This run uses the IHP SG13G2 PDK with a modified .lib file. The gates' delay, capacitance and power values were changed, so the results differ from those of the original IHP SG13G2. The other PDK files (.lef, .gds, wire RC) are unchanged.

===== src/rtl/regfile_access_arbiter_if.sv =====
// ---------------------------------------------------------------------------
// regfile_access_arbiter_if
//   Bundles every bus signal around the register-file arbiter: the two
//   requester channels, the tagged read-response channel, the register-file
//   drive/return signals and the init_done status.
//
//   Handshake rule for both requester channels: a request is transferred at
//   a rising clock edge where rN_valid and rN_ready are both 1. While
//   rN_valid=1 and rN_ready=0 the requester keeps every rN_* field stable.
//   The response channel has no ready: rsp_valid is a single-cycle pulse.
//
//   modport slave  : the arbiter side
//   modport master : the requesters / register-file side (the environment)
// ---------------------------------------------------------------------------
interface regfile_access_arbiter_if #(
   parameter int RAS = 2,
   parameter int MWS = 64
);
   // requester 0
   logic           r0_valid;
   logic           r0_ready;
   logic           r0_write;
   logic [RAS-1:0] r0_selA;
   logic [RAS-1:0] r0_selB;
   logic [MWS-1:0] r0_wdata;
   // requester 1
   logic           r1_valid;
   logic           r1_ready;
   logic           r1_write;
   logic [RAS-1:0] r1_selA;
   logic [RAS-1:0] r1_selB;
   logic [MWS-1:0] r1_wdata;
   // read response
   logic           rsp_valid;
   logic           rsp_id;
   logic [MWS-1:0] rsp_dataA;
   logic [MWS-1:0] rsp_dataB;
   // register file side
   logic [RAS-1:0] rf_selA;
   logic [RAS-1:0] rf_selB;
   logic [RAS-1:0] rf_selWrite;
   logic [MWS-1:0] rf_writeIn;
   logic           rf_isReading;
   logic [MWS-1:0] rf_outA;
   logic [MWS-1:0] rf_outB;
   // status
   logic           init_done;

   modport slave (
      input  r0_valid, r0_write, r0_selA, r0_selB, r0_wdata,
      output r0_ready,
      input  r1_valid, r1_write, r1_selA, r1_selB, r1_wdata,
      output r1_ready,
      output rsp_valid, rsp_id, rsp_dataA, rsp_dataB,
      output rf_selA, rf_selB, rf_selWrite, rf_writeIn, rf_isReading,
      input  rf_outA, rf_outB,
      output init_done
   );

   modport master (
      output r0_valid, r0_write, r0_selA, r0_selB, r0_wdata,
      input  r0_ready,
      output r1_valid, r1_write, r1_selA, r1_selB, r1_wdata,
      input  r1_ready,
      input  rsp_valid, rsp_id, rsp_dataA, rsp_dataB,
      input  rf_selA, rf_selB, rf_selWrite, rf_writeIn, rf_isReading,
      output rf_outA, rf_outB,
      input  init_done
   );
endinterface


===== src/rtl/regfile_access_arbiter.sv =====
// ---------------------------------------------------------------------------
// regfile_access_arbiter
//   Shares the register file's single operation slot (one dual read or one
//   write per clock) between two requesters with round-robin arbitration.
//   After every reset the block first writes zero to every register (CLEAR),
//   then serves traffic (RUN). Read data returns one cycle after acceptance,
//   tagged with the requester id; the register file is assumed to register
//   its outputs, so rsp_dataA/B are straight passthroughs of rf_outA/B.
//
// Ports
//   clk        : clock, all state changes on posedge
//   rst_n      : asynchronous active-low reset
//   bus        : requester, response and register-file signals (slave side)
//   dbg_state  : current FSM state (0 = CLEAR, 1 = RUN)
// ---------------------------------------------------------------------------
module regfile_access_arbiter #(
   parameter int REG_ADDRESS_SIZE = 2,
   parameter int NUM_REG          = 2**REG_ADDRESS_SIZE,
   parameter int MEM_WORD_SIZE    = 64
) (
   input  logic                      clk,
   input  logic                      rst_n,
   regfile_access_arbiter_if.slave   bus,
   output logic                      dbg_state
);

   localparam logic [REG_ADDRESS_SIZE-1:0] LAST_PTR = REG_ADDRESS_SIZE'(NUM_REG - 1);

   typedef enum logic {
      CLEAR = 1'b0,
      RUN   = 1'b1
   } state_t;

   state_t                      state;
   state_t                      state_next;
   logic [REG_ADDRESS_SIZE-1:0] clr_ptr;
   logic                        last_grant;
   logic                        rsp_valid_q;
   logic                        rsp_id_q;

   logic                        grant_any;
   logic                        winner;
   logic                        req_write;
   logic [REG_ADDRESS_SIZE-1:0] req_selA;
   logic [REG_ADDRESS_SIZE-1:0] req_selB;
   logic [MEM_WORD_SIZE-1:0]    req_wdata;

   // ---------------- state register ----------------
   always_ff @(posedge clk or negedge rst_n) begin
      if (!rst_n) begin
         state       <= CLEAR;
         clr_ptr     <= '0;
         last_grant  <= 1'b1;
         rsp_valid_q <= 1'b0;
         rsp_id_q    <= 1'b0;
      end else begin
         state       <= state_next;
         if (state == CLEAR) begin
            clr_ptr <= clr_ptr + 1'b1;
         end
         if (grant_any) begin
            last_grant <= winner;
         end
         rsp_valid_q <= grant_any & ~req_write;
         if (grant_any && !req_write) begin
            rsp_id_q <= winner;
         end
      end
   end

   // ---------------- next state ----------------
   always_comb begin
      state_next = state;
      if (state == CLEAR && clr_ptr == LAST_PTR) begin
         state_next = RUN;
      end
   end

   // ---------------- arbitration ----------------
   // With both requesters valid the one not served last wins; with a single
   // valid requester it wins outright. rst_n gates the grant so ready drops
   // the moment reset is asserted, not at the next edge.
   always_comb begin
      grant_any = rst_n && (state == RUN) && (bus.r0_valid || bus.r1_valid);
      if (bus.r0_valid && bus.r1_valid) begin
         winner = ~last_grant;
      end else begin
         winner = bus.r1_valid;
      end
   end

   assign bus.r0_ready = grant_any & ~winner;
   assign bus.r1_ready = grant_any &  winner;

   always_comb begin
      if (winner) begin
         req_write = bus.r1_write;
         req_selA  = bus.r1_selA;
         req_selB  = bus.r1_selB;
         req_wdata = bus.r1_wdata;
      end else begin
         req_write = bus.r0_write;
         req_selA  = bus.r0_selA;
         req_selB  = bus.r0_selB;
         req_wdata = bus.r0_wdata;
      end
   end

   // ---------------- register-file drive ----------------
   // Idle is a harmless read of register 0, so only CLEAR or an accepted
   // write can ever drive rf_isReading low.
   always_comb begin
      bus.rf_isReading = 1'b1;
      bus.rf_selA      = '0;
      bus.rf_selB      = '0;
      bus.rf_selWrite  = '0;
      bus.rf_writeIn   = '0;
      if (rst_n) begin
         if (state == CLEAR) begin
            bus.rf_isReading = 1'b0;
            bus.rf_selWrite  = clr_ptr;
         end else if (grant_any) begin
            if (req_write) begin
               bus.rf_isReading = 1'b0;
               bus.rf_selWrite  = req_selA;
               bus.rf_writeIn   = req_wdata;
            end else begin
               bus.rf_selA = req_selA;
               bus.rf_selB = req_selB;
            end
         end
      end
   end

   // ---------------- response and status ----------------
   assign bus.rsp_valid = rsp_valid_q;
   assign bus.rsp_id    = rsp_id_q;
   assign bus.rsp_dataA = bus.rf_outA;
   assign bus.rsp_dataB = bus.rf_outB;
   assign bus.init_done = (state == RUN);
   assign dbg_state     = state;

endmodule


===== src/flat_wrapper.sv =====
// flat-port wrapper written by rule: the top's interface ports become plain ports
module regfile_access_arbiter_flat 
#(
   parameter int REG_ADDRESS_SIZE = 2,
   parameter int NUM_REG          = 2**REG_ADDRESS_SIZE,
   parameter int MEM_WORD_SIZE    = 64
)
  (clk, rst_n, dbg_state, bus_r0_valid, bus_r0_write, bus_r0_selA, bus_r0_selB, bus_r0_wdata, bus_r0_ready, bus_r1_valid, bus_r1_write, bus_r1_selA, bus_r1_selB, bus_r1_wdata, bus_r1_ready, bus_rsp_valid, bus_rsp_id, bus_rsp_dataA, bus_rsp_dataB, bus_rf_selA, bus_rf_selB, bus_rf_selWrite, bus_rf_writeIn, bus_rf_isReading, bus_rf_outA, bus_rf_outB, bus_init_done);
  regfile_access_arbiter_if #(.RAS((2)), .MWS((64))) bus_i ();
  input  logic clk;
  input  logic rst_n;
  output logic dbg_state;
  input wire logic [$bits(bus_i.r0_valid)-1:0] bus_r0_valid;
  input wire logic [$bits(bus_i.r0_write)-1:0] bus_r0_write;
  input wire logic [$bits(bus_i.r0_selA)-1:0] bus_r0_selA;
  input wire logic [$bits(bus_i.r0_selB)-1:0] bus_r0_selB;
  input wire logic [$bits(bus_i.r0_wdata)-1:0] bus_r0_wdata;
  output wire logic [$bits(bus_i.r0_ready)-1:0] bus_r0_ready;
  input wire logic [$bits(bus_i.r1_valid)-1:0] bus_r1_valid;
  input wire logic [$bits(bus_i.r1_write)-1:0] bus_r1_write;
  input wire logic [$bits(bus_i.r1_selA)-1:0] bus_r1_selA;
  input wire logic [$bits(bus_i.r1_selB)-1:0] bus_r1_selB;
  input wire logic [$bits(bus_i.r1_wdata)-1:0] bus_r1_wdata;
  output wire logic [$bits(bus_i.r1_ready)-1:0] bus_r1_ready;
  output wire logic [$bits(bus_i.rsp_valid)-1:0] bus_rsp_valid;
  output wire logic [$bits(bus_i.rsp_id)-1:0] bus_rsp_id;
  output wire logic [$bits(bus_i.rsp_dataA)-1:0] bus_rsp_dataA;
  output wire logic [$bits(bus_i.rsp_dataB)-1:0] bus_rsp_dataB;
  output wire logic [$bits(bus_i.rf_selA)-1:0] bus_rf_selA;
  output wire logic [$bits(bus_i.rf_selB)-1:0] bus_rf_selB;
  output wire logic [$bits(bus_i.rf_selWrite)-1:0] bus_rf_selWrite;
  output wire logic [$bits(bus_i.rf_writeIn)-1:0] bus_rf_writeIn;
  output wire logic [$bits(bus_i.rf_isReading)-1:0] bus_rf_isReading;
  input wire logic [$bits(bus_i.rf_outA)-1:0] bus_rf_outA;
  input wire logic [$bits(bus_i.rf_outB)-1:0] bus_rf_outB;
  output wire logic [$bits(bus_i.init_done)-1:0] bus_init_done;
  assign bus_i.r0_valid = bus_r0_valid;
  assign bus_i.r0_write = bus_r0_write;
  assign bus_i.r0_selA = bus_r0_selA;
  assign bus_i.r0_selB = bus_r0_selB;
  assign bus_i.r0_wdata = bus_r0_wdata;
  assign bus_r0_ready = bus_i.r0_ready;
  assign bus_i.r1_valid = bus_r1_valid;
  assign bus_i.r1_write = bus_r1_write;
  assign bus_i.r1_selA = bus_r1_selA;
  assign bus_i.r1_selB = bus_r1_selB;
  assign bus_i.r1_wdata = bus_r1_wdata;
  assign bus_r1_ready = bus_i.r1_ready;
  assign bus_rsp_valid = bus_i.rsp_valid;
  assign bus_rsp_id = bus_i.rsp_id;
  assign bus_rsp_dataA = bus_i.rsp_dataA;
  assign bus_rsp_dataB = bus_i.rsp_dataB;
  assign bus_rf_selA = bus_i.rf_selA;
  assign bus_rf_selB = bus_i.rf_selB;
  assign bus_rf_selWrite = bus_i.rf_selWrite;
  assign bus_rf_writeIn = bus_i.rf_writeIn;
  assign bus_rf_isReading = bus_i.rf_isReading;
  assign bus_i.rf_outA = bus_rf_outA;
  assign bus_i.rf_outB = bus_rf_outB;
  assign bus_init_done = bus_i.init_done;
  regfile_access_arbiter #(.REG_ADDRESS_SIZE(REG_ADDRESS_SIZE), .NUM_REG(NUM_REG), .MEM_WORD_SIZE(MEM_WORD_SIZE)) u_core (.clk(clk), .rst_n(rst_n), .bus(bus_i), .dbg_state(dbg_state));
endmodule

===== config.mk =====
export PLATFORM = ihp-sg13g2
export DESIGN_NAME = regfile_access_arbiter_flat
export DESIGN_NICKNAME = d
export VERILOG_FILES = /design/src/rtl/regfile_access_arbiter_if.sv /design/src/rtl/regfile_access_arbiter.sv /design/src/flat_wrapper.sv
export SDC_FILE = /design/constraint.sdc
export NUM_CORES = 1
export LEC_CHECK = 0
export BUFFER_PORTS_ARGS = -buffer_cell sg13g2_buf_2
export CORE_AREA = 22 22 140 143
export DETAILED_ROUTE_END_ITERATION = 12
export DIE_AREA = 0 0 162 165
export GPL_TIMING_DRIVEN = 0
export LIB_FILES = /design/modified/sg13g2_stdcell_typ_1p20V_25C.lib
export MAX_ROUTING_LAYER = Metal4
export PLACE_DENSITY_LB_ADDON = 0.08
export SLEW_MARGIN = 20
export SYNTH_ARGS = -nofsm -noshare
export SYNTH_HDL_FRONTEND = slang
export SYNTH_SLANG_ARGS = --single-unit

===== constraint.sdc =====
create_clock -name clk -period 2 [get_ports clk]
set_input_delay 0.3 -clock clk [delete_from_list [all_inputs] [get_ports clk]]
set_output_delay 0.3 -clock clk [all_outputs]
set_load 0.005 [all_outputs]

===== ihp-sg13g2_excerpts/config.mk =====
# Some lines of ihp-sg13g2/config.mk
# A value set with ?= is a default, which the design's own settings replace.
export DONT_USE_CELLS += \
sg13g2_lgcp_1 \
sg13g2_sighold \
sg13g2_slgcp_1 \
sg13g2_dfrbp_2
export CORE_MARGIN ?= 17.5
export PLACE_DENSITY ?= 0.65
export MIN_ROUTING_LAYER    ?= Metal2
export MAX_ROUTING_LAYER    ?= Metal5

===== ihp-sg13g2_excerpts/tech.lef =====
# Some lines of ihp-sg13g2/lef/sg13g2_tech.lef
LAYER Metal1
  TYPE ROUTING ;
  DIRECTION HORIZONTAL ;
  PITCH 0.42 ;
  WIDTH 0.16 ;
END Metal1
LAYER Metal2
  TYPE ROUTING ;
  DIRECTION VERTICAL ;
  PITCH 0.48 ;
  WIDTH 0.20 ;
END Metal2
LAYER Metal3
  TYPE ROUTING ;
  DIRECTION HORIZONTAL ;
  PITCH 0.42 ;
  WIDTH 0.20 ;
END Metal3
LAYER Metal4
  TYPE ROUTING ;
  DIRECTION VERTICAL ;
  PITCH 0.48 ;
  WIDTH 0.20 ;
END Metal4
LAYER Metal5
  TYPE ROUTING ;
  DIRECTION HORIZONTAL ;
  PITCH 0.42 ;
  WIDTH 0.20 ;
END Metal5
# Some lines of ihp-sg13g2/lef/sg13g2_stdcell.lef
SITE CoreSite
  CLASS CORE ;
  SIZE 0.48 BY 3.78 ;
END CoreSite

===== ihp-sg13g2_excerpts/setRC.tcl =====
# Some lines of ihp-sg13g2/setRC.tcl
# Resistance in kohm and capacitance in pF, per um of wire. Final timing uses extracted values instead.
set_layer_rc -layer Metal2 -resistance 2.53519E-03 -capacitance 1.69121E-04
set_layer_rc -layer Metal3 -resistance 1.54329E-03 -capacitance 1.82832E-04
set_layer_rc -layer Metal4 -resistance 6.31424E-04 -capacitance 1.66454E-04
set_layer_rc -layer Metal5 -resistance 6.84051E-04 -capacitance 8.57431E-05
set_wire_rc -signal -resistance 2.07259E-03 -capacitance 1.73072E-04
set_wire_rc -clock -resistance 2.48603E-03 -capacitance 1.44812E-04

===== ihp-sg13g2_excerpts/modified/cells.lib =====
/* modified .lib (not the original values) */
/* Excerpt of the modified library that the flow read. It holds, for a selection of cell families,
   the type with the most total area after synthesis of run 1. Some cells of the worst setup path
   after synthesis of run 1 are included. Some of that path's arcs have their delay table, with only
   the index points near the path's slews and loads. Of an arc's conditions, only those that set its
   delay on the path are kept. Further tables are examples, with their first few index points only.
   Everything else is left out. */
/* /design/modified/sg13g2_stdcell_typ_1p20V_25C.lib (modified) */
library (sg13g2_stdcell_typ_1p20V_25C) {
  delay_model : table_lookup;
  capacitive_load_unit (1,pf);
  leakage_power_unit : "1pW";
  time_unit : "1ns";
  voltage_unit : "1V";
  input_threshold_pct_fall : 50;
  input_threshold_pct_rise : 50;
  nom_voltage : 1.2;
  output_threshold_pct_fall : 50;
  output_threshold_pct_rise : 50;
  slew_lower_threshold_pct_fall : 20;
  slew_lower_threshold_pct_rise : 20;
  slew_upper_threshold_pct_fall : 80;
  slew_upper_threshold_pct_rise : 80;
  power_lut_template (POWER_7x7ds1) {
    variable_1 : input_transition_time;
    variable_2 : total_output_net_capacitance;
  }
  lu_table_template (TIMING_DELAY_7x7ds1) {
    variable_1 : input_net_transition;
    variable_2 : total_output_net_capacitance;
  }
  cell (sg13g2_a21o_1) {
    area : 12.7008;
    cell_leakage_power : 150.381;
    pin (X) {
      direction : "output";
      function : "((A1*A2)+B1)";
      timing () {
        related_pin : "A1";
        timing_sense : positive_unate;
        timing_type : combinational;
        cell_rise (TIMING_DELAY_7x7ds1) {
          index_1 ("0.0186, 0.0966");
          index_2 ("0.001, 0.0234");
          values ( \
            "0.0815764, 0.152975", \
            "0.117809, 0.189334" \
          );
        }
      }
    }
    pin (A1) {
      direction : "input";
      capacitance : 0.00252735;
    }
    pin (A2) {
      direction : "input";
      capacitance : 0.00261083;
    }
    pin (B1) {
      direction : "input";
      capacitance : 0.00244742;
    }
  }
  cell (sg13g2_and2_1) {
    area : 9.072;
    cell_leakage_power : 97.7031;
    pin (X) {
      direction : "output";
      function : "(A*B)";
      timing () {
        related_pin : "B";
        timing_sense : positive_unate;
        timing_type : combinational;
        cell_rise (TIMING_DELAY_7x7ds1) {
          index_1 ("0.0186, 0.0966");
          index_2 ("0.001, 0.0234, 0.039");
          values ( \
            "0.0432273, 0.0852213, 0.111811", \
            "0.062087, 0.104563, 0.131187" \
          );
        }
        cell_fall (TIMING_DELAY_7x7ds1) {
          index_1 ("0.0186, 0.0966");
          index_2 ("0.001, 0.0234, 0.039");
          values ( \
            "0.0374813, 0.0719586, 0.093341", \
            "0.0593932, 0.0945604, 0.116031" \
          );
        }
      }
      internal_power () {
        related_pin : "B";
        rise_power (POWER_7x7ds1) {
          index_1 ("0.0186, 0.0966");
          index_2 ("0.001, 0.0234");
          values ( \
            "0.0089793, 0.00944177", \
            "0.00869601, 0.00911" \
          );
        }
      }
    }
    pin (A) {
      direction : "input";
      capacitance : 0.00213575;
    }
    pin (B) {
      direction : "input";
      capacitance : 0.00213034;
    }
  }
  cell (sg13g2_buf_1) {
    area : 7.2576;
    cell_leakage_power : 65.087;
    pin (X) {
      direction : "output";
      function : "A";
      internal_power () {
        related_pin : "A";
        rise_power (POWER_7x7ds1) {
          index_1 ("0.0186, 0.0966");
          index_2 ("0.001, 0.0234");
          values ( \
            "0.0049144, 0.005267", \
            "0.00468102, 0.00497003" \
          );
        }
      }
    }
    pin (A) {
      direction : "input";
      capacitance : 0.00196915;
    }
  }
  cell (sg13g2_buf_4) {
    area : 14.5152;
    pin (X) {
      direction : "output";
      function : "A";
      timing () {
        related_pin : "A";
        timing_sense : positive_unate;
        timing_type : combinational;
        cell_rise (TIMING_DELAY_7x7ds1) {
          index_1 ("0.0186, 0.0966");
          index_2 ("0.001, 0.0936");
          values ( \
            "0.0651937, 0.134754", \
            "0.103557, 0.174206" \
          );
        }
      }
    }
    pin (A) {
      direction : "input";
      capacitance : 0.00322087;
    }
  }
  cell (sg13g2_dfrbpq_1) {
    area : 48.9888;
    cell_leakage_power : 418.623;
    pin (Q) {
      direction : "output";
      function : "IQ";
      timing () {
        related_pin : "CLK";
        timing_sense : non_unate;
        timing_type : rising_edge;
        cell_rise (TIMING_DELAY_7x7ds1) {
          index_1 ("0.0186, 0.0966, 0.174");
          index_2 ("0.001, 0.0234, 0.039");
          values ( \
            "0.110982, 0.157305, 0.188059", \
            "0.137657, 0.184388, 0.215225", \
            "0.155882, 0.202527, 0.233356" \
          );
        }
      }
    }
    pin (CLK) {
      direction : "input";
      capacitance : 0.00282507;
    }
    pin (D) {
      direction : "input";
      capacitance : 0.00144801;
    }
    pin (RESET_B) {
      direction : "input";
      capacitance : 0.00518839;
    }
    ff (IQ,IQN) {
      clear : "RESET_B'";
      clocked_on : "CLK";
      next_state : "D";
    }
  }
  cell (sg13g2_inv_1) {
    area : 5.4432;
    cell_leakage_power : 60.4831;
    pin (Y) {
      direction : "output";
      function : "!(A)";
      timing () {
        related_pin : "A";
        timing_sense : negative_unate;
        timing_type : combinational;
        cell_rise (TIMING_DELAY_7x7ds1) {
          index_1 ("0.0186, 0.0966, 0.174");
          index_2 ("0.001, 0.0234, 0.039");
          values ( \
            "0.0224155, 0.0925376, 0.139669", \
            "0.0434184, 0.138843, 0.187853", \
            "0.0539106, 0.175523, 0.230248" \
          );
        }
      }
    }
    pin (A) {
      direction : "input";
      capacitance : 0.00215059;
    }
  }
  cell (sg13g2_mux2_1) {
    area : 18.144;
    cell_leakage_power : 278.363;
    pin (X) {
      direction : "output";
      function : "(!S*A0)+(S*A1)";
      timing () {
        related_pin : "S";
        timing_sense : negative_unate;
        timing_type : combinational;
        when : "(A0 * !A1)";
        cell_fall (TIMING_DELAY_7x7ds1) {
          index_1 ("0.0186, 0.0966");
          index_2 ("0.001, 0.0234, 0.039");
          values ( \
            "0.145537, 0.214918, 0.252852", \
            "0.180592, 0.249897, 0.287958" \
          );
        }
      }
      internal_power () {
        related_pin : "S";
        rise_power (POWER_7x7ds1) {
          index_1 ("0.0186, 0.0966");
          index_2 ("0.001, 0.0234, 0.039");
          values ( \
            "0.0112552, 0.0117271, 0.0117612", \
            "0.0111419, 0.0115899, 0.0116624" \
          );
        }
      }
    }
    pin (A0) {
      direction : "input";
      capacitance : 0.0030308;
    }
    pin (A1) {
      direction : "input";
      capacitance : 0.00314422;
    }
    pin (S) {
      direction : "input";
      capacitance : 0.00550484;
    }
  }
  cell (sg13g2_nand2_1) {
    area : 7.2576;
    cell_leakage_power : 54.4346;
    pin (Y) {
      direction : "output";
      function : "!(A*B)";
    }
    pin (A) {
      direction : "input";
      capacitance : 0.00265506;
    }
    pin (B) {
      direction : "input";
      capacitance : 0.00273987;
    }
  }
  cell (sg13g2_nand2b_1) {
    area : 9.072;
    pin (Y) {
      direction : "output";
      function : "!(!A_N*B)";
      timing () {
        related_pin : "B";
        timing_sense : negative_unate;
        timing_type : combinational;
        cell_rise (TIMING_DELAY_7x7ds1) {
          index_1 ("0.0186, 0.0966");
          index_2 ("0.001, 0.0234");
          values ( \
            "0.0217101, 0.0751044", \
            "0.0434415, 0.111077" \
          );
        }
      }
    }
    pin (A_N) {
      direction : "input";
      capacitance : 0.00206281;
    }
    pin (B) {
      direction : "input";
      capacitance : 0.00278334;
    }
  }
  cell (sg13g2_nor2_1) {
    area : 7.2576;
    cell_leakage_power : 66.3388;
    pin (Y) {
      direction : "output";
      function : "!(A+B)";
      timing () {
        related_pin : "A";
        timing_sense : negative_unate;
        timing_type : combinational;
        cell_rise (TIMING_DELAY_7x7ds1) {
          index_1 ("0.0186, 0.0966");
          index_2 ("0.001, 0.0234, 0.039");
          values ( \
            "0.0302025, 0.1245, 0.189141", \
            "0.0472396, 0.146909, 0.211767" \
          );
        }
      }
    }
    pin (A) {
      direction : "input";
      capacitance : 0.00307109;
    }
    pin (B) {
      direction : "input";
      capacitance : 0.00294825;
    }
  }
  cell (sg13g2_o21ai_1) {
    area : 9.072;
    cell_leakage_power : 64.5864;
    pin (Y) {
      direction : "output";
      function : "!((A1+A2)*B1)";
      timing () {
        related_pin : "A1";
        timing_sense : negative_unate;
        timing_type : combinational;
        cell_rise (TIMING_DELAY_7x7ds1) {
          index_1 ("0.0186, 0.0966");
          index_2 ("0.001, 0.0234, 0.039");
          values ( \
            "0.0601573, 0.201264, 0.297886", \
            "0.0858135, 0.230429, 0.327305" \
          );
        }
      }
    }
    pin (A1) {
      direction : "input";
      capacitance : 0.00289953;
    }
    pin (A2) {
      direction : "input";
      capacitance : 0.00287292;
    }
    pin (B1) {
      direction : "input";
      capacitance : 0.00276028;
    }
  }
  cell (sg13g2_or2_1) {
    area : 9.072;
    cell_leakage_power : 65.4901;
    pin (X) {
      direction : "output";
      function : "(A+B)";
      timing () {
        related_pin : "A";
        timing_sense : positive_unate;
        timing_type : combinational;
        cell_rise (TIMING_DELAY_7x7ds1) {
          index_1 ("0.0186, 0.0966, 0.174");
          index_2 ("0.001, 0.0234, 0.039");
          values ( \
            "0.0428387, 0.0929792, 0.125988", \
            "0.0710831, 0.121621, 0.154671", \
            "0.0892977, 0.140497, 0.173515" \
          );
        }
      }
    }
    pin (A) {
      direction : "input";
      capacitance : 0.00202437;
    }
    pin (B) {
      direction : "input";
      capacitance : 0.00188364;
    }
  }
  cell (sg13g2_xnor2_1) {
    area : 14.5152;
    cell_leakage_power : 208.401;
    pin (Y) {
      direction : "output";
      function : "!(A^B)";
      timing () {
        related_pin : "A";
        timing_sense : non_unate;
        timing_type : combinational;
        cell_rise (TIMING_DELAY_7x7ds1) {
          index_1 ("0.0186, 0.0966");
          index_2 ("0.001, 0.0234");
          values ( \
            "0.0407971, 0.139811", \
            "0.0614534, 0.163937" \
          );
        }
      }
    }
    pin (A) {
      direction : "input";
      capacitance : 0.00624019;
    }
    pin (B) {
      direction : "input";
      capacitance : 0.00564802;
    }
  }
}

# results with the modified .lib
# Use of the excerpt's cells after synthesis of run 1
[synth_cells_by_type]
columns = ["cell", "count", "area_um2"]
rows = [
  ["mux2_1", 66, 1197.5],
  ["buf_1", 129, 936.2],
  ["and2_1", 65, 589.7],
  ["dfrbpq_1", 6, 293.9],
  ["nand2_1", 17, 123.4],
  ["a21o_1", 3, 38.1],
  ["o21ai_1", 4, 36.3],
  ["nor2_1", 4, 29.0],
  ["xnor2_1", 2, 29.0],
  ["nand2b_1", 2, 18.1],
  ["buf_4", 1, 14.5],
  ["inv_1", 2, 10.9],
  ["or2_1", 1, 9.1],
  ["types not in the excerpt (8)", 24, 415.5],
  ["all cells", 326, 3741.3],
]

# Cell delays on the worst setup path before layout of run 1
# Ideal clock, no wire load.
[synth_launch]
path_kind = "input-to-output"
input_arrival_ns = 0.3000
[synth_path_arcs]
columns = ["cell", "arc", "edge_in_out", "in_slew_ns", "fanout", "load_pF", "arc_delay_ns"]
rows = [
  ["nand2b_1", "B to Y", "fall to rise", 0.0000, 4, 0.0105, 0.0378],
  ["and2_1", "B to X", "rise to rise", 0.0456, 1, 0.0034, 0.0542],
  ["buf_4", "A to X", "rise to rise", 0.0173, 7, 0.0530, 0.1036],
  ["buf_8", "A to X", "rise to rise", 0.0630, 10, 0.0556, 0.0910],
  ["mux2_1", "S to X", "rise to fall", 0.0390, 1, 0.0021, 0.1581],
  ["and2_1", "B to X", "fall to fall", 0.0338, 1, 0.0050, 0.0479],
]
[synth_path_end]
arrival_ns = 0.7927
required_ns = 1.7000
slack_ns = 0.9073

# results with the modified .lib
==> run metrics, run 1 <==
dpl hpwl 23300 um; final setup vio count 0; Starting Density 27.1%; endpoints failing hold 0; Area contributors post-synth mux2_1, buf_1, and2_1; number of vias per cell 4.67; data required time of the critical path 1700 ps; RSZ-0062 raised after global routing false; Hold Path Sink u_core.clr_ptr[0]; Reg clk slew, reported paths 30 ps; Top FF cell, synth dfrbpq_1; H-tree Lvls 1; cts bufs inserted 3; Metal4 GRT Util 0.0698%; Place WS 195 ps; # nets final 961; Most Crowded Layer GR Metal2; largest net degree at the start of global routing 9; crit path time final 1770 ps; core area 13800 um2; Die Wd 162 um; layout cell share with drive strength beyond 1 53.1%; full die area 26700 um2; Worst IR Drop VDD 1.80 mV; Area after DPL 6980 um2; Fmax 565 MHz; row count 31; area leader, netlist mux2_1; Worst-Margin Slew 233 ps; Slew Viols, Final 0; worst-path fanout max 8; DR pass1 iterations 4; worst skew pair latency 140 ps; Tot GR Track Use 15.8%; Power Density 117 nW/um2; CTS max path bufs 2; via count 3218; Ports 475; setup_tns 0 ps; synthesized area per cell 11.5 um2; max-fanout violation count 0; Area Growth Syn to Fin 87.8%; #FFs+latches synth 6; GRT overflow 0; total of warnings raised by yosys 1; first-pass GRT wire length 31300 um; # port buffers 346; CTS tree done; Post-Layout Inst Area 7030 um2; # DRC 0; R2R setup slack 1110 ps; Setup Crit Path Kind in2out; CTS root buffer buf_4; Pleak 271 nW; Placer Congestion 0.836; Resize count post-CTS 0; # fillers 895; R2R depth 7; max-cap violation count 0; WHS Path Cells 1; Worst slew margin 90.7%; Yosys top cell area share 32.0%; sequential area share after synthesis 7.86%; Metal3 usage 18.5%; # hold bufs at CTS 0; final wirelength 24600 um; min-delay src u_core.clr_ptr[0]; clock sinks 6; type of the worst min-delay path reg2reg; FF-to-FF End u_core.last_grant; post-CTS repair timing setup buffer count 0; startpoint types input port; hold slack 207 ps; status finished clean; Tapcells 0; FF+latch area 294 um2; Critical Path AT 1470 ps; crit share post-route 88.6%; Iter 0 DRT Violations 98; Crit Reg-Reg Startpoint u_core.last_grant; Post-Syn Nets 596; Cells after Synth 326; Metal2 Usage GRT 27.8%; Worst Setup Slack, final 229 ps; Final ANT Viol Nets 0; vias in the first global route 3467; Antenna diodes 0; CP endpoint kind output pin; wire per inst 35.7 um; Multi-input gate area 2160 um2; Synth Cell Area 3740 um2; Die Ht 165 um; clock skew 1.03 ps; library cells used by synthesis 21; total power 0.823 mW; initial antenna violation count 0
## registers in the layout, indices dropped and copies added (netlist names)
register              cells
u_core.bus.rsp_id         1
u_core.clr_ptr            2
u_core.bus.rsp_valid      1
u_core.bus.init_done      1
u_core.last_grant         1
## through the flow
step / util, % / instances
2_1_floorplan: - / 326
3_3_place_gp: 49.9 / 672
3_5_place_dp: 50.7 / 686
4_1_cts: 51.0 / 689
5_1_grt: 51.0 / 689
6_report: 51.0 / 689
## cell families (layout without fill, tap and decap cells)
logic type,after synthesis,count (layout),share of synthesized area (%)
AOI/OAI and AO/OA,12,12,3.35
and+or+nand+nor,93,93,21.6
xor gates and xnor gates,2,2,0.776
muxes,66,66,32.0
buffers and inverters,147,510,34.4
DFF,6,6,7.86
## cell usage after synthesis (2+ instances only)
master	count
buf_2	2
dfrbpq_1	6
buf_8	13
a21oi_1	4
a21o_1	3
inv_1	2
nand2_1	17
xnor2_1	2
o21ai_1	4
nor2_1	4
nand2b_1	2
mux2_1	66
and2_1	65
buf_1	129
## metal layers
metal / part of all wire, % / vias to the layer above / wire length (um)
Metal1: - / 1651 / -
Metal2: 56 / 1530 / 13700
Metal3: 43 / 37 / 10700
Metal4: 0.84 / 0 / 207
Metal5: 0 / - / 0
## area by class of cell
type | instances | area share [%]
buffer | 145 | 18.2
multi-input combinational | 173 | 30.8
timing repair buffer | 360 | 46.1
clock buffer | 3 | 0.620
sequential | 6 | 4.18
inverter | 2 | 0.155
## worst max-delay path, cell delays in order
cell     delay, ps
buf_2          110
nand2_1         70
or2_1           90
buf_2          100
a21oi_2         90
buf_8           80
buf_1          190
buf_8          120
buf_1          150
and2_1          80
buf_2           80
## worst max path at each step
stage               slack (ps)  cells past startpoint          from                 to
floorplan                  910                      6  bus_r0_valid  bus_rf_writeIn[0]
global placement           620                      9         rst_n  bus_rf_writeIn[2]
detailed placement         200                     11         rst_n  bus_rf_writeIn[5]
CTS                        180                     11         rst_n  bus_rf_writeIn[5]
global route                90                     11         rst_n  bus_rf_writeIn[5]
finish                     230                     11         rst_n  bus_rf_writeIn[5]
## layout by cell type, fill, tap and decap left out
| cell | count |
|---|---|
| inv_1 | 2 |
| a21oi_2 | 1 |
| buf_8 | 13 |
| buf_2 | 348 |
| nand3_1 | 1 |
| nor2_1 | 4 |
| or2_1 | 1 |
| nand2b_1 | 2 |
| buf_4 | 4 |
| mux2_1 | 66 |
| nor2b_1 | 1 |
| nor3_1 | 1 |
| a21o_1 | 3 |
| xnor2_1 | 2 |
| a21oi_1 | 4 |
| and2_1 | 65 |
| o21ai_1 | 4 |
| dfrbpq_1 | 6 |
| nand2_1 | 17 |
| buf_1 | 143 |
| nand3b_1 | 1 |
## power by group
group | switching, mW | total [mW] | internal, mW
Sequential | 0.00334 | 0.182 | 0.179
Combinational | 0.214 | 0.566 | 0.352
Clock | 0.0280 | 0.0752 | 0.0469
Total | 0.245 | 0.823 | 0.578
(Power assumes the default switching activity.)
==> run 2, diff against run 1 <==
ABC_AREA = 1   (was default)
clock period = 2.1 ns   (was 2 ns; I/O delays follow)
# results with the modified .lib
==> run 2 against run 1 <==
  * Routed wire length down 6.6%
  * Worst setup slack worse by 48 ps
  * Cell count up 12%
  * First-iteration DRC count up 19%
  * Critical path depth unchanged
  * Register-to-register slack better by 150 ps
  * Utilization down 0.63 points
==> run metrics, run 2 <==
Biggest register u_core.clr_ptr; clock sinks 6 (unchanged); Crit Reg-Reg Startpoint u_core.last_grant; Cells after Synth 404 (+24%); Critical path destination bus_rf_writeIn[37]; Synth Cell Area 3600 um2 (-3.9%); # fillers 924 (+3.2%); Resize count post-CTS 0 (unchanged); crit path from rst_n; placed insts 772 (+13%); setup_tns 0 ps (unchanged); # port buffers 346 (unchanged); Reg clk slew, reported paths 30 ps (about the same); most frequent cells in the layout buf_2, buf_1, nand2_1; Antenna diodes 0 (unchanged); endpoints failing hold 0 (unchanged); most common cell in the netlist nand2_1; Area contributors post-synth nand2_1, buf_1, a21oi_2; FF-to-FF End u_core.last_grant; filler-free cell count of the finished design 775 (+12%); status finished clean; Slew Viols, Final 0 (unchanged); Post-Syn Nets 674 (+13%); initial antenna violation count 0 (unchanged); Final ANT Viol Nets 0 (unchanged); via count 3320 (+3.2%); min-delay src u_core.clr_ptr[0]; area leader, netlist nand2_1; crit share post-route 91.4%; Area Growth Syn to Fin 92.9%; number of vias per cell 4.28 (-8.3%); startpoint types input port; layout cell share with drive strength beyond 1 50.7% (-2.4 points); final wirelength 23000 um (-6.6%); #FFs+latches synth 6 (unchanged); wire per inst 29.7 um (-17%); max-fanout violation count 0 (unchanged); total of warnings raised by yosys 1 (unchanged); # hold bufs at CTS 0 (unchanged); total power 0.703 mW (-15%); Top FF cell, synth dfrbpq_1; vias in the first global route 3621 (+4.4%); Ports 475 (unchanged); Setup Crit Path Kind in2out; DR pass1 iterations 4 (unchanged); RSZ-0062 raised after global routing false; Worst Setup Slack, final 181 ps (-48.1 ps); Tot GR Track Use 14.8% (-0.96 points); clock skew 1.24 ps (+0.217 ps); # nets final 1047 (+8.9%); crit path time final 1920 ps; CTS max path bufs 2 (unchanged); Critical Path AT 1600 ps (+130 ps); Pleak 262 nW (-3.4%); R2R setup slack 1260 ps (+150 ps); H-tree Lvls 1 (unchanged); Worst-Margin Slew 219 ps (-14.7 ps); Worst slew margin 91.3% (+0.59 points); sequential area share after synthesis 8.17% (+0.32 points); max-cap violation count 0 (unchanged); end-of-flow core utilization 50.3% (-0.63 points); Die Ht 165 um (unchanged); data required time of the critical path 1780 ps (+80 ps); Multi-input gate area 2050 um2 (-5.2%); Commonest cells post-synth nand2_1, buf_1, a21oi_1, a21oi_2, nor2_1; Starting Density 26.1% (-1.1 points); cts bufs inserted 3 (unchanged); Fmax 521 MHz; Place WS 138 ps (-57.3 ps); row count 31 (unchanged); library cells used by synthesis 17 (-19%); largest net degree at the start of global routing 9 (unchanged); CP endpoint kind output pin; full die area 26700 um2 (unchanged); core area 13800 um2 (unchanged); Die Wd 162 um (unchanged); Tapcells 0 (unchanged); dpl hpwl 21500 um (-7.8%); final setup vio count 0 (unchanged); Iter 0 DRT Violations 117 (+19%); FF+latch area 294 um2 (unchanged); CTS tree done; # DRC 0 (unchanged); Yosys top cell area share 28.9% (-3.1 points); type of the worst min-delay path reg2reg; Power Density 101 nW/um2 (-13%); worst skew pair latency 150 ps (about the same); Worst IR Drop VDD 1.34 mV (-26%); GRT overflow 0 (unchanged); CTS root buffer buf_4; R2R depth 8 (+1); synthesized area per cell 8.90 um2 (-22%); worst-path fanout max 8 (unchanged); first-pass GRT wire length 30200 um (-3.6%); post-CTS repair timing setup buffer count 0 (unchanged); max reg flops 2 (unchanged); most common cell after layout, fill and taps aside buf_2; Placer Congestion 0.822 (-1.7%)
[run 2: where the power goes]
group	internal [mW]	switching [mW]
clock network	0.0448	0.0290
logic	0.234	0.225
registers	0.169	0.00199
total	0.447	0.256
[run 2: area by class of cell]
| type | instances | area share [%] |
|---|---|---|
| inverter | 11 | 0.915 |
| timing repair buffer | 368 | 47.5 |
| clock buffer | 3 | 0.628 |
| multi-input combinational | 236 | 29.5 |
| sequential | 6 | 4.24 |
| buffer | 151 | 17.2 |
[run 2: how the worst min path moves through the flow]
stage | end | slack [ps] | depth (start not counted)
2_1_floorplan | u_core.clr_ptr[0] | 180 | 1
3_3_place_gp | u_core.clr_ptr[0] | 180 | 1
3_5_place_dp | u_core.clr_ptr[0] | 190 | 1
4_1_cts | u_core.clr_ptr[0] | 200 | 1
5_1_grt | u_core.clr_ptr[0] | 210 | 1
6_report | u_core.clr_ptr[0] | 190 | 1
[run 2: critical path, cell delays in order]
cell     delay, ps
buf_2           70
buf_1          170
nand2_1        110
a21oi_2        130
nand2_2         90
buf_4           90
buf_1          170
buf_8          120
buf_1          160
a21oi_2         90
buf_2          100
[run 2: cell families (layout without fill, tap and decap cells)]
logic type | count (synthesis) | count (layout) | share of synthesized area (%)
XOR/XNOR | 2 | 2 | 0.807
buffers and inverters | 162 | 533 | 34.9
flip-flops | 6 | 6 | 8.17
AO/OA/AOI/OAI | 69 | 69 | 22.1
AND/OR/NAND/NOR | 165 | 165 | 34.1
[run 2: stage by stage]
stage	hold WS (ps)	cell area [um2]
after CTS	198	6940
after global placement	184	6740
final	193	6940
after detailed placement	191	6890
after global routing	205	6940
after floorplan	176	3600
[run 2: per-layer routing]
| metal | global-route usage (%) | wire length, um |
|---|---|---|
| Metal2 | 24.7 | 11700 |
| Metal3 | 18.3 | 11100 |
| Metal4 | 0.192 | 181 |
| Metal5 | - | 0 |
==> run 3, diff against run 2 <==
CTS_BUF_LIST = sg13g2_buf_2   (was default)
# results with the modified .lib
==> run 3 against run 2 <==
  * Clock power decreased by 29%
  * Final area decreased by 0.24%
  * Global-route usage about the same
  * Power decreased by 3.1%
  * Sequential share of layout area about the same
  * Critical path type unchanged
==> run metrics, run 3 (synthesized netlist as in run 2, its figures left out) <==
RSZ-0062 raised after global routing false; type of the worst min-delay path reg2reg; Worst-Margin Slew 213 ps (-6.14 ps); Power Density 98.4 nW/um2 (-2.9%); GRT overflow 0 (unchanged); H-tree Lvls 1 (unchanged); number of vias per cell 4.28 (about the same); full die area 26700 um2 (unchanged); worst skew pair latency 140 ps (about the same); cts bufs inserted 3 (unchanged); post-CTS repair timing setup buffer count 0 (unchanged); Area Growth Syn to Fin 92.5%; Tapcells 0 (unchanged); clock skew 3.94 ps (+2.70 ps); # hold bufs at CTS 0 (unchanged); endpoints failing hold 0 (unchanged); Reg clk slew, reported paths 40 ps (about the same); first-pass GRT wire length 30200 um (about the same); Resize count post-CTS 0 (unchanged); crit share post-route 91.2% (-0.22 points); final wirelength 23000 um (about the same); CP endpoint kind output pin; vias in the first global route 3620 (-0.028%); total power 0.681 mW (-3.1%); Area after DPL 6890 um2 (unchanged); clock sinks 6 (unchanged); Antenna diodes 0 (unchanged); largest net degree at the start of global routing 9 (unchanged); Die Wd 162 um (unchanged); Setup Crit Path Kind in2out; wire per inst 29.7 um (about the same); Die Ht 165 um (unchanged); Worst slew margin 91.5% (+0.24 points); data required time of the critical path 1780 ps (about the same); Fmax 522 MHz (+0.24%); worst-path fanout max 8 (unchanged); Pleak 262 nW (about the same); # port buffers 346 (unchanged); setup_tns 0 ps (unchanged); DR pass1 iterations 4 (unchanged); Worst IR Drop VDD 1.34 mV (unchanged); final setup vio count 0 (unchanged); initial antenna violation count 0 (unchanged); row count 31 (unchanged); crit path time final 1910 ps (-4.66 ps); max-fanout violation count 0 (unchanged); layout cell share with drive strength beyond 1 50.7% (unchanged); most common cell after layout, fill and taps aside buf_2; Final ANT Viol Nets 0 (unchanged); Ports 475 (unchanged); status finished clean; dpl hpwl 21500 um (unchanged); Biggest register u_core.clr_ptr; Starting Density 26.1% (unchanged); core area 13800 um2 (unchanged); CTS tree done; Post-Layout Inst Area 6920 um2 (-0.24%); Placer Congestion 0.822 (unchanged); # DRC 0 (unchanged); startpoint types input port; # nets final 1047 (unchanged); most frequent cells in the layout buf_2, buf_1, nand2_1; Iter 0 DRT Violations 110 (-6.0%); CTS max path bufs 2 (unchanged); Critical Path AT 1600 ps (about the same); Tot GR Track Use 14.8% (+0.016 points); max reg flops 2 (unchanged); Slew Viols, Final 0 (unchanged); max-cap violation count 0 (unchanged); via count 3318 (-0.060%); CTS root buffer buf_2
run 3: cell types whose count changed in the layout (fill, tap and decap cells not counted):
| cell | change |
|---|---|
| buf_4 | -3 |
| buf_2 | +3 |
run 3: area by class of cell:
class	count	area [um2]
plain buffers	151	1190
clock buffers	3	27.2
fillers	927	6860
inverters	11	63.5
multi-input cells	236	2050
flip-flops and latches	6	294
repair buffers	368	3300
run 3: path summary, 6_finish.rpt:
path | slack [ps] | end | start | depth (start not counted)
setup / recovery | 190 | bus_rf_writeIn[37] | rst_n | 11
hold / removal | 200 | u_core.clr_ptr[0] | u_core.clr_ptr[0] | 1
setup reg to reg | 1260 | u_core.last_grant | u_core.last_grant | 8
hold reg to reg | 200 | u_core.clr_ptr[0] | u_core.clr_ptr[0] | 1
max in group asynchronous | 1560 | u_core.bus.rsp_valid | rst_n | 2
min in group asynchronous | 320 | u_core.bus.rsp_id | rst_n | 1
run 3: where the power goes:
group          switching, mW  total, mW  internal [mW]
logic                  0.225      0.458          0.234
clock network         0.0280     0.0523         0.0242
registers            0.00204      0.170          0.168
total                  0.255      0.681          0.426
run 3: stage by stage:
stage / hold WS [ps] / cells / setup WS (ps) / util [%]
after global routing: 207 / 775 / 41.4 / 50.2
after detailed placement: 191 / 772 / 138 / 50.0
after global placement: 184 / 750 / 692 / 48.9
after CTS: 200 / 775 / 133 / 50.2
final: 195 / 775 / 185 / 50.2
after floorplan: 176 / 404 / 981 / -
run 3: worst max-delay path: stages:
cell and delay [ps]:
buf_2 70, buf_1 170, nand2_1 110, a21oi_2 130
nand2_2 90, buf_4 90, buf_1 160, buf_8 120
buf_1 160, a21oi_2 90, buf_2 100
run 3: routing by layer:
| metal | wire length (um) | global-route usage (%) | vias up |
|---|---|---|---|
| Metal4 | 248 | 0.192 | 0 |
| Metal3 | 11100 | 18.3 | 21 |
| Metal5 | 0 | - | - |
| Metal2 | 11700 | 24.8 | 1427 |
| Metal1 | - | - | 1870 |
